$ cat src/rtl/wide_add_sequencer.sv
// Computes WIDTH-bit sums one 4-bit nibble at a time, LSB first, through an external
// pipelined 4-bit adder. Each nibble's carry-out becomes the next nibble's carry-in.
module wide_add_sequencer #(
    parameter int WIDTH   = 16,
    parameter int ADD_LAT = 2
) (
    input  logic             clk,
    input  logic             reset,
    input  logic             in_valid,
    output logic             in_ready,
    input  logic [WIDTH-1:0] in_a,
    input  logic [WIDTH-1:0] in_b,
    input  logic             in_cin,
    output logic             out_valid,
    input  logic             out_ready,
    output logic [WIDTH-1:0] out_sum,
    output logic             out_cout,
    output logic             busy,
    output logic [3:0]       add_a,
    output logic [3:0]       add_b,
    output logic             add_cin,
    input  logic [3:0]       add_sum,
    input  logic             add_cout
);

    localparam int NIB  = WIDTH / 4;
    localparam int IDXW = (NIB > 1) ? $clog2(NIB) : 1;
    localparam int CNTW = (ADD_LAT > 1) ? $clog2(ADD_LAT) : 1;
    localparam logic [IDXW-1:0] LAST_IDX = IDXW'(NIB - 1);
    localparam logic [CNTW-1:0] CNT_INIT = CNTW'(ADD_LAT - 1);

    typedef enum logic [1:0] {IDLE, ISSUE, WAIT, DONE} state_t;

    state_t           state;
    logic [IDXW-1:0]  idx;
    logic [CNTW-1:0]  cnt;
    logic [WIDTH-1:0] a_reg;
    logic [WIDTH-1:0] b_reg;

    // Operand registers hold the nibbles not yet issued; they shift down by one nibble per
    // issue so the next nibble is always at [3:0]. add_cin itself carries the chain.
    // NOTE: non-blocking assignments throughout, so every read below sees the pre-edge value.
    always_ff @(posedge clk or negedge reset) begin
        if (!reset) begin
            state     <= IDLE;
            idx       <= '0;
            cnt       <= '0;
            a_reg     <= '0;
            b_reg     <= '0;
            in_ready  <= 1'b1;
            out_valid <= 1'b0;
            out_sum   <= '0;
            out_cout  <= 1'b0;
            busy      <= 1'b0;
            add_a     <= '0;
            add_b     <= '0;
            add_cin   <= 1'b0;
        end else begin
            case (state)
                IDLE: begin
                    if (in_valid) begin
                        a_reg    <= in_a >> 4;
                        b_reg    <= in_b >> 4;
                        idx      <= '0;
                        out_sum  <= '0;
                        out_cout <= 1'b0;
                        add_a    <= in_a[3:0];
                        add_b    <= in_b[3:0];
                        add_cin  <= in_cin;
                        in_ready <= 1'b0;
                        busy     <= 1'b1;
                        state    <= ISSUE;
                    end
                end
                ISSUE: begin
                    cnt     <= CNT_INIT;
                    add_a   <= '0;
                    add_b   <= '0;
                    add_cin <= 1'b0;
                    state   <= WAIT;
                end
                WAIT: begin
                    if (cnt != '0) begin
                        cnt <= cnt - CNTW'(1);
                    end else begin
                        out_sum[4*idx +: 4] <= add_sum;
                        if (idx == LAST_IDX) begin
                            out_cout  <= add_cout;
                            out_valid <= 1'b1;
                            state     <= DONE;
                        end else begin
                            idx     <= idx + IDXW'(1);
                            add_a   <= a_reg[3:0];
                            add_b   <= b_reg[3:0];
                            add_cin <= add_cout;
                            a_reg   <= a_reg >> 4;
                            b_reg   <= b_reg >> 4;
                            state   <= ISSUE;
                        end
                    end
                end
                DONE: begin
                    if (out_ready) begin
                        out_valid <= 1'b0;
                        busy      <= 1'b0;
                        in_ready  <= 1'b1;
                        state     <= IDLE;
                    end
                end
                default: state <= IDLE;
            endcase
        end
    end

endmodule

$ cat config.mk
export PLATFORM = ihp-sg13g2
export DESIGN_NAME = wide_add_sequencer
export DESIGN_NICKNAME = d
export VERILOG_FILES = /design/src/rtl/wide_add_sequencer.sv
export SDC_FILE = /design/constraint.sdc
export NUM_CORES = 1
export LEC_CHECK = 0
export BUFFER_PORTS_ARGS = -buffer_cell sg13g2_buf_2
export CAP_MARGIN = 20
export CORE_UTILIZATION = 46
export DETAILED_ROUTE_END_ITERATION = 10
export MAX_ROUTING_LAYER = Metal4
export PLACE_DENSITY = 0.7
export RECOVER_POWER = 25
export SLEW_MARGIN = 0
export SYNTH_ARGS = -nofsm -noshare
export SYNTH_HDL_FRONTEND = slang
export SYNTH_SLANG_ARGS = --single-unit
$ cat constraint.sdc
create_clock -name clk -period 1.31 [get_ports clk]
set_input_delay 0.0655 -clock clk [delete_from_list [all_inputs] [get_ports clk]]
set_output_delay 0.0655 -clock clk [all_outputs]
set_load 0.01 [all_outputs]
### After elaboration in Yosys (flattened, before gate mapping)

Cells that the tools add are included.

| word-level totals | value |
|---|---|
| register bits after elaboration | 66 |
| latch bits | 0 |
| memory bits (writable) | 0 |
| bits in read-only memories | 0 |
| bits of input ports | 42 |
| output and inout bits | 29 |
| memories | 0 |

| operators by class | value |
|---|---|
| $add $sub $neg | 3 |
| $mul | 0 |
| div/mod/pow operators | 0 |
| $lt $le $gt $ge | 0 |
| equal/unequal tests | 9 |
| shift-type cells | 2 |
| muxes and demuxes | 47 |
| bitwise operators | 0 |
| reductions and logical operators | 13 |

Operators with widths:

| cell | count |
|---|---|
| 16-bit two-way mux | 8 |
| 16-bit one-hot mux with 2 select lines | 3 |
| 4-bit negator with 34-bit output | 1 |
| 4-bit by 34-bit variable shift with 16-bit output (first input constant) | 1 |
| 4-bit by 34-bit indexed part select with 16-bit output | 1 |
| 4-bit two-way mux | 6 |
| 4-bit one-hot mux with 3 select lines | 2 |
| 16-bit bitwise mux | 1 |
| 4-bit AND reduction | 4 |
| 2-bit two-way mux | 7 |
| 1-bit two-way mux | 12 |
| 2-bit != test (second input constant) | 5 |
| 1-bit one-hot mux with 2 select lines | 5 |
| 3-bit AND reduction | 3 |
| 2-bit one-hot mux with 4 select lines | 1 |
| 2-bit nonzero test | 4 |
| 2-bit equality test (second input constant) | 3 |
| 2-bit one-hot mux with 2 select lines | 1 |
| 1-bit one-hot mux with 3 select lines | 1 |
| 3-bit nonzero test | 1 |
| 2-bit by 1-bit adder with 2-bit output (second input constant) | 1 |
| 2-bit by 1-bit equality test with 1-bit output (second input constant) | 1 |
| 2-bit logical NOT | 1 |
| 1-bit subtractor (second input constant) | 1 |

### Depth between registers and ports, before layout

Gate-level depths: netlist (run 1).

| depth | value |
|---|---|
| word-level depth | 5 |
| depth in mapped cells | 7 |
| gate-level depth less buffers | 3 |

### Worst setup path after synthesis (run 1)

Ideal clock, no wire load.

| path | value |
|---|---|
| path type | reg-to-reg |
| start point | reg idx[1] |
| end point | reg a_reg[0] |
| library setup time | 0.138 ns |
| data arrival time | 0.794 ns |
| data required time | 1.172 ns |
| slack | 0.378 ns |
| cell stages (with the launch flop) | 8 |
| buffers on the path | 4 |
| clock period less this slack | 0.932 ns |
| cell sequence | dfrbpq_1 -> buf_8 -> and2_1 -> buf_2 -> nand3b_1 -> buf_4 -> buf_8 -> a221oi_1 |

| on the way | value |
|---|---|
| cells in the longest elaborated chain, start to end | 3 |

Ends and longest elaborated chain:

| what | RTL line | text |
|---|---|---|
| from (decl) | 35 | `logic [IDXW-1:0] idx;` |
| from (signal assigned) | 92 | `idx <= idx + IDXW'(1);` |
| 2-bit equality test | 87 | `if (idx == LAST_IDX) begin` |
| 2-bit != test (no source line) | -- |  |
| 4-bit AND reduction (no source line) | -- |  |
| to (signal assigned) | 62 | `a_reg <= in_a >> 4;` |
| to (signal assigned) | 96 | `a_reg <= a_reg >> 4;` |
| to (decl) | 37 | `logic [WIDTH-1:0] a_reg;` |

No other way between the ends.
A chain may end at the register's enable or synchronous reset.

### Final worst setup path (run 1)

| path | value |
|---|---|
| start point | reg idx[1] |
| end point | reg add_b[1] |

| on the way | value |
|---|---|
| cells in the longest elaborated chain, start to end | 3 |

Ends and longest elaborated chain:

| what | RTL line | text |
|---|---|---|
| 2-bit equality test | 87 |  |
| 2-bit != test (no source line) | -- |  |
| 4-bit AND reduction (no source line) | -- |  |
| to (signal assigned) | 68 | `add_b <= in_b[3:0];` |
| to (signal assigned) | 94 | `add_b <= b_reg[3:0];` |
| to (decl) | 20 | `output logic [3:0] add_b,` |

No other way between the ends.

==> flow_metrics.env, run 1 <==
export IMPL_status="complete, but fails checks"
export IMPL_violations="max-fanout violations"
export IMPL_first_pass_iters=4
export IMPL_tritoncts="done"
export IMPL_metal4WireLength_um=383
export IMPL_antenna_cells=0
export IMPL_grt_pass1_wl_um=19700
export IMPL_overflow=0
export IMPL_critPathRequiredTime_ns=1.49
export IMPL_fp_dieW_um=145
export IMPL_worstRegToRegCells=4
export IMPL_worstPathCellList="and2_1 > nand3b_1 > buf_1 > a221oi_1"
export IMPL_clkLatencyLatePin_ns=0.33
export IMPL_cp_slowest_stage_delay_ns=0.32
export IMPL_min_path_type="input port to register"
export IMPL_die_area_um2=20900
export IMPL_syn_inst=334
export IMPL_first_iter_violations=284
export IMPL_hold_depth=4
export IMPL_rows=28
export IMPL_largest_reg_flops=16
export IMPL_ir_drop_v=0.00795
export IMPL_drv_fanout=1
export IMPL_start_util_pct=48.0
export IMPL_tap_cells=0
export IMPL_slowest_stage="nand3b_1"
export IMPL_fin_area_um2=7200
export IMPL_grt_start_max_net_pins=17
export IMPL_worst_r2r_startpoint="idx[1]"
export IMPL_drv_cap=0
export IMPL_drv_slew=0
export IMPL_synth_seq_cells=58
export IMPL_port_buffers=70
export IMPL_cellPowerDensity_nw_per_um2=1100
export IMPL_grt_pass1_vias=3141
export IMPL_finalHoldViolCount=0
export IMPL_clock_sinks=58
export IMPL_grt_use_total_pct=11.4
export IMPL_startpoint="idx[1]"
export IMPL_critPathKind="register to register"
export IMPL_max_freq_mhz=838
export IMPL_via_count=2982
export IMPL_worstMarginPinSlew_ns=0.374
export IMPL_startpoint_type="register"
export IMPL_synth_nets=376
export IMPL_fin_crit_ns=1.19
export IMPL_slew_headroom_pct=85.1
export IMPL_r2r_end="add_b[1]"
export IMPL_place_gp_congestion=0.612
export IMPL_cts_resized=0
export IMPL_postSynthAreaPerCell_um2=16.6
export IMPL_antenna_found_initial=0
export IMPL_wl_um=12200
export IMPL_wl_per_cell_um=25.2
export IMPL_yosysWarnings=1
export IMPL_design_portCount=71
export IMPL_highest_layer="Metal4"
export IMPL_drc_errors=0
export IMPL_setup_violations_final=0
export IMPL_period_share_pct=91.1
export IMPL_critPathArrivalTime_ns=1.37
export IMPL_core_area_um2=11500
export IMPL_crit_path_end_kind="register"
export IMPL_synth_area_um2=5530
export IMPL_skew_ns=0.00368
export IMPL_crit_fanout=8
export IMPL_ant_nets=0
export IMPL_r2r_setup_slack_ns=0.12
export IMPL_vias_per_cell=6.16
export IMPL_synth_seq_area_share_pct=51.4
export IMPL_areaGrowthSynthToFinish_pct=30.2
export IMPL_hpwl_um=9200
export IMPL_fin_setup_tns_ns=0
export IMPL_wl_metal3_um=5360
export IMPL_yosysUniqueCellTypes=27
export IMPL_crit_end="add_b[1]"
export IMPL_rsz0062_at_grt="false"
export IMPL_clk_pin_slew_ns=0.03
export IMPL_die_height_um=145
export IMPL_nets=522
export IMPL_place_area_um2=6280
export IMPL_drive_gt1_share_pct=19.8
export IMPL_cts_root_buf="buf_4"
export IMPL_numCtsBuffers=17
export IMPL_htreeDepth=4
export IMPL_clk_path_buf_depth=2
export IMPL_cts_setup_buffers=0
export IMPL_leakagePower_uw=0.320
export IMPL_drt_metal2_wl_um=6460
-- layer usage --
metal,track usage (%),vias up
Metal2,20.5,1329
Metal5,-,-
Metal4,0,0
Metal3,13.0,76
Metal1,-,1577
-- critical path: cells and delay by family (launching register included) --
kind | cells | cell delay [ns]
flops | 1 | 0.19
simple gates | 2 | 0.48
compound gates | 1 | 0.17
buf+inv | 1 | 0.20
-- layout make-up --
type                            count  area, um2
Fill cell                         601       4330
Sequential cell                    58       2840
Multi-Input combinational cell    230       2280
Timing Repair Buffer              163       1600
Clock buffer                       17        392
Inverter                           10       54.4
Clock inverter                      6       32.7
-- layout by cell type (no fill, tap or decap), types with 9 or more instances in the layout --
master / count
a21oi_1: 34
o21ai_1: 47
nor3_1: 26
buf_1: 58
buf_8: 16
inv_1: 16
nor2_1: 32
nand3_1: 9
dlygate4sd3_1: 31
nor2b_1: 12
nand4_1: 13
dfrbpq_1: 58
buf_2: 74
a221oi_1: 30
-- cell families (layout without fill, tap and decap cells) --
kind of cell           after synthesis  after routing  synth area share [%]
and+or+nand+nor                    118            118                  19.9
buffers and inverters               46            196                  7.35
AOI/OAI and AO/OA                  112            112                  21.4
DFF                                 58             58                  51.4
-- worst min path at each step --
stage | to | slack, ns | from
6_report | add_a[2] | 0.03 | in_a[2]
3_3_place_gp | b_reg[8] | 0.23 | in_b[12]
5_1_grt | add_a[3] | 0.01 | in_a[3]
2_1_floorplan | a_reg[0] | 0.16 | reset
3_5_place_dp | b_reg[8] | 0.23 | in_b[12]
4_1_cts | add_b[2] | 0.004 | in_b[2]
-- stage by stage --
step                std cells  utilization [%]  worst slack [ns]  hold WS, ns  total power [uW]
CTS                       484             62.5             0.148      0.00434              7930
finish                    484             62.5             0.117       0.0332              7920
global route              484             62.5            0.0332       0.0120              8420
floorplan                 334                -             0.378        0.163              5550
detailed placement        430             54.4             0.147        0.234              6410
global placement          430             54.4             0.197        0.232              6320
-- cells in the mapped netlist --
cell	count	area [um2]
nor2b_2	1	12.7
o21ai_1	47	426
nand2b_1	1	9.07
or3_1	4	50.8
a21o_1	1	12.7
inv_1	10	54.4
buf_4	3	43.5
nor2b_1	12	109
nor2_2	2	21.8
nor3_2	1	16.3
nor4_1	2	21.8
nand4_1	13	142
buf_1	19	138
nand2_1	3	21.8
nand3_1	9	81.6
nor3_1	26	236
a21oi_1	34	308
nand2b_2	1	14.5
nand3b_1	3	38.1
buf_2	11	99.8
and4_1	4	58.1
nor2_1	32	232
dfrbpq_1	58	2840
buf_8	3	70.8
a221oi_1	30	435
or2_1	1	9.07
and2_1	3	27.2
-- power by group --
| part | switching, uW | internal (uW) | total (uW) |
|---|---|---|---|
| Combinational | 1580 | 1060 | 2640 |
| Sequential | 291 | 3540 | 3830 |
| Clock | 515 | 931 | 1450 |
| Total | 2390 | 5530 | 7920 |
-- repair_timing --
action                                  4_1_cts  5_1_grt
endpoints found under the setup margin        0        0
hold buffers                                 31        0
hold endpoints to repair                     40        0
Note: power is estimated with default switching activity, not from simulation.
==> run 2: changes to the inputs <==
--- a/config.mk
+++ b/config.mk
@@ -5,6 +5,7 @@
 export SDC_FILE = /design/constraint.sdc
 export NUM_CORES = 1
 export LEC_CHECK = 0
+export ABC_CLOCK_PERIOD_IN_PS = 1310
 export BUFFER_PORTS_ARGS = -buffer_cell sg13g2_buf_2
 export CAP_MARGIN = 20
 export CORE_UTILIZATION = 46
@@ -12,6 +13,7 @@
 export MAX_ROUTING_LAYER = Metal4
 export PLACE_DENSITY = 0.7
 export RECOVER_POWER = 25
+export SETUP_SLACK_MARGIN = 0.2
 export SLEW_MARGIN = 0
 export SYNTH_ARGS = -nofsm -noshare
 export SYNTH_HDL_FRONTEND = slang
==> run 2 against run 1 <==
Compared with the run above: sequential power is essentially flat; the run still ends with max-fanout violations unresolved; utilization grew 1.4 points; combinational power grew 5%; critical path depth grew 1; power grew 1.7%; final area grew 2.3%; global-route usage grew 0.053 points; final cell count grew 2.7%; register-to-register slack gained 0.16 ns; largest cell class unchanged; setup slack gained 0.16 ns.
==> flow_metrics.env, run 2 (synthesis gave the netlist of run 1 again) <==
export IMPL_min_from="in_a[3]"
export IMPL_first_iter_violations=309
export IMPL_clk_path_buf_depth=2
export IMPL_dpl_worst_slack_ns=0.147
export IMPL_drv_slew=0
export IMPL_place_gp_congestion=0.612
export IMPL_areaGrowthSynthToFinish_pct=33.2
export IMPL_max_freq_mhz=970
export IMPL_clkLatencyLatePin_ns=0.33
export IMPL_grt_use_total_pct=11.4
export IMPL_tritoncts="done"
export IMPL_status="complete, but fails checks"
export IMPL_rsz0062_at_grt="false"
export IMPL_crit_fanout=8
export IMPL_crit_path_end_kind="register"
export IMPL_grt_pass1_vias=3167
export IMPL_overflow=0
export IMPL_fin_setup_tns_ns=0
export IMPL_rows=28
export IMPL_final_common_cell="buf_2"
export IMPL_critPathArrivalTime_ns=1.21
export IMPL_start_util_pct=48.0
export IMPL_htreeDepth=4
export IMPL_grt_pass1_wl_um=19800
export IMPL_finalHoldViolCount=0
export IMPL_fin_ws_ns=0.279
export IMPL_cts_root_buf="buf_4"
export IMPL_ir_drop_v=0.00815
export IMPL_tap_cells=0
export IMPL_hold_path_end="add_a[3]"
export IMPL_clk_pin_slew_ns=0.03
export IMPL_critPathKind="register to register"
export IMPL_drt_metal2_wl_um=6480
export IMPL_fin_crit_ns=1.03
export IMPL_die_height_um=145
export IMPL_wl_metal3_um=5480
export IMPL_wl_per_cell_um=25.0
export IMPL_core_area_um2=11500
export IMPL_final_cell_mix="buf_2 (88), dfrbpq_1 (57), buf_1 (56)"
export IMPL_antenna_found_initial=0
export IMPL_worstMarginPinSlew_ns=0.278
export IMPL_vias_per_cell=6.14
export IMPL_r2r_setup_slack_ns=0.28
export IMPL_worstRegToRegCells=5
export IMPL_antenna_cells=0
export IMPL_n_fill_cell=591
export IMPL_worst_r2r_startpoint="state[0]"
export IMPL_die_area_um2=20900
export IMPL_clock_sinks=58
export IMPL_critPathRequiredTime_ns=1.49
export IMPL_setup_violations_final=0
export IMPL_wl_um=12400
export IMPL_via_count=3052
export IMPL_hpwl_um=9200
export IMPL_metal4WireLength_um=465
export IMPL_cellPowerDensity_nw_per_um2=1090
export IMPL_nets=535
export IMPL_fp_dieW_um=145
export IMPL_skew_ns=0.00370
export IMPL_port_buffers=70
export IMPL_min_path_type="input port to register"
export IMPL_drc_errors=0
export IMPL_design_portCount=71
export IMPL_first_pass_iters=4
export IMPL_drv_cap=0
export IMPL_grt_start_max_net_pins=17
export IMPL_leakagePower_uw=0.312
export IMPL_period_share_pct=78.7
export IMPL_drive_gt1_share_pct=23.5
export IMPL_hold_depth=4
export IMPL_slew_headroom_pct=88.9
export IMPL_largest_reg_flops=16
export IMPL_violations="max-fanout violations"
export IMPL_numCtsBuffers=17
export IMPL_drv_fanout=1
export IMPL_startpoint_type="register"
export IMPL_r2r_end="add_b[1]"
export IMPL_ant_nets=0
-- run 2: cell types whose count changed in the layout (fill, tap and decap cells not counted), moves of 2 or more --
cell,change
nor4_2,+2
buf_1,-2
nor4_1,-2
buf_2,+14
-- run 2: worst max-delay path by stage --
stage,start,to,slack (ns),cells past startpoint
2_1_floorplan,idx[1],a_reg[0],0.38,7
3_3_place_gp,state[1],a_reg[4],0.20,5
3_5_place_dp,idx[1],add_b[1],0.15,4
4_1_cts,state[0],add_b[1],0.20,5
5_1_grt,idx[1],b_reg[1],0.20,5
6_report,state[0],add_b[1],0.28,5
-- run 2: timing repair --
action	in CTS	in global routing
setup buffers	3	10
gates resized for setup	2	15
hold buffers	31	0
endpoints found under the hold margin	40	0
endpoints found under the setup margin	21	36
pin swaps	0	1
-- run 2: critical path, cell delays in order, from the launching register on --
cell and delay, ns:
dfrbpq_1 0.26, buf_2 0.16, or2_1 0.11, buf_2 0.12, a21oi_1 0.08, a221oi_1 0.15
-- run 2: per-layer routing --
metal | part of all wire [%] | GRT usage (%) | vias up
Metal1 | - | - | 1599
Metal2 | 52 | 20.5 | 1372
Metal3 | 44 | 13.2 | 81
Metal4 | 3.7 | 0 | 0
Metal5 | 0 | - | -
-- run 2: power by group --
part / internal [uW] / total (uW) / switching [uW]
logic: 1150 / 2770 / 1620
registers: 3540 / 3840 / 294
clock network: 931 / 1450 / 515
total: 5630 / 8060 / 2430
-- run 2: area by class of cell --
class	instances	area [um2]	area share, %
sequential	58	2840	38.6
timing repair buffer	176	1730	23.4
multi-input combinational	230	2320	31.5
clock inverter	6	32.7	0.443
inverter	10	54.4	0.739
clock buffer	17	392	5.32
-- run 2: stage by stage --
| step | area, um2 | total power, uW | std cells | util (%) | hold slack (ns) |
|---|---|---|---|---|---|
| 4_1_cts | 7240 | 7960 | 487 | 62.8 | 0.00434 |
| 6_report | 7370 | 8060 | 497 | 63.9 | 0.0302 |
| 2_1_floorplan | 5530 | 5550 | 334 | - | 0.163 |
| 3_3_place_gp | 6280 | 6320 | 430 | 54.4 | 0.232 |
| 5_1_grt | 7370 | 8570 | 497 | 63.9 | 0.0120 |
| 3_5_place_dp | 6280 | 6410 | 430 | 54.4 | 0.234 |
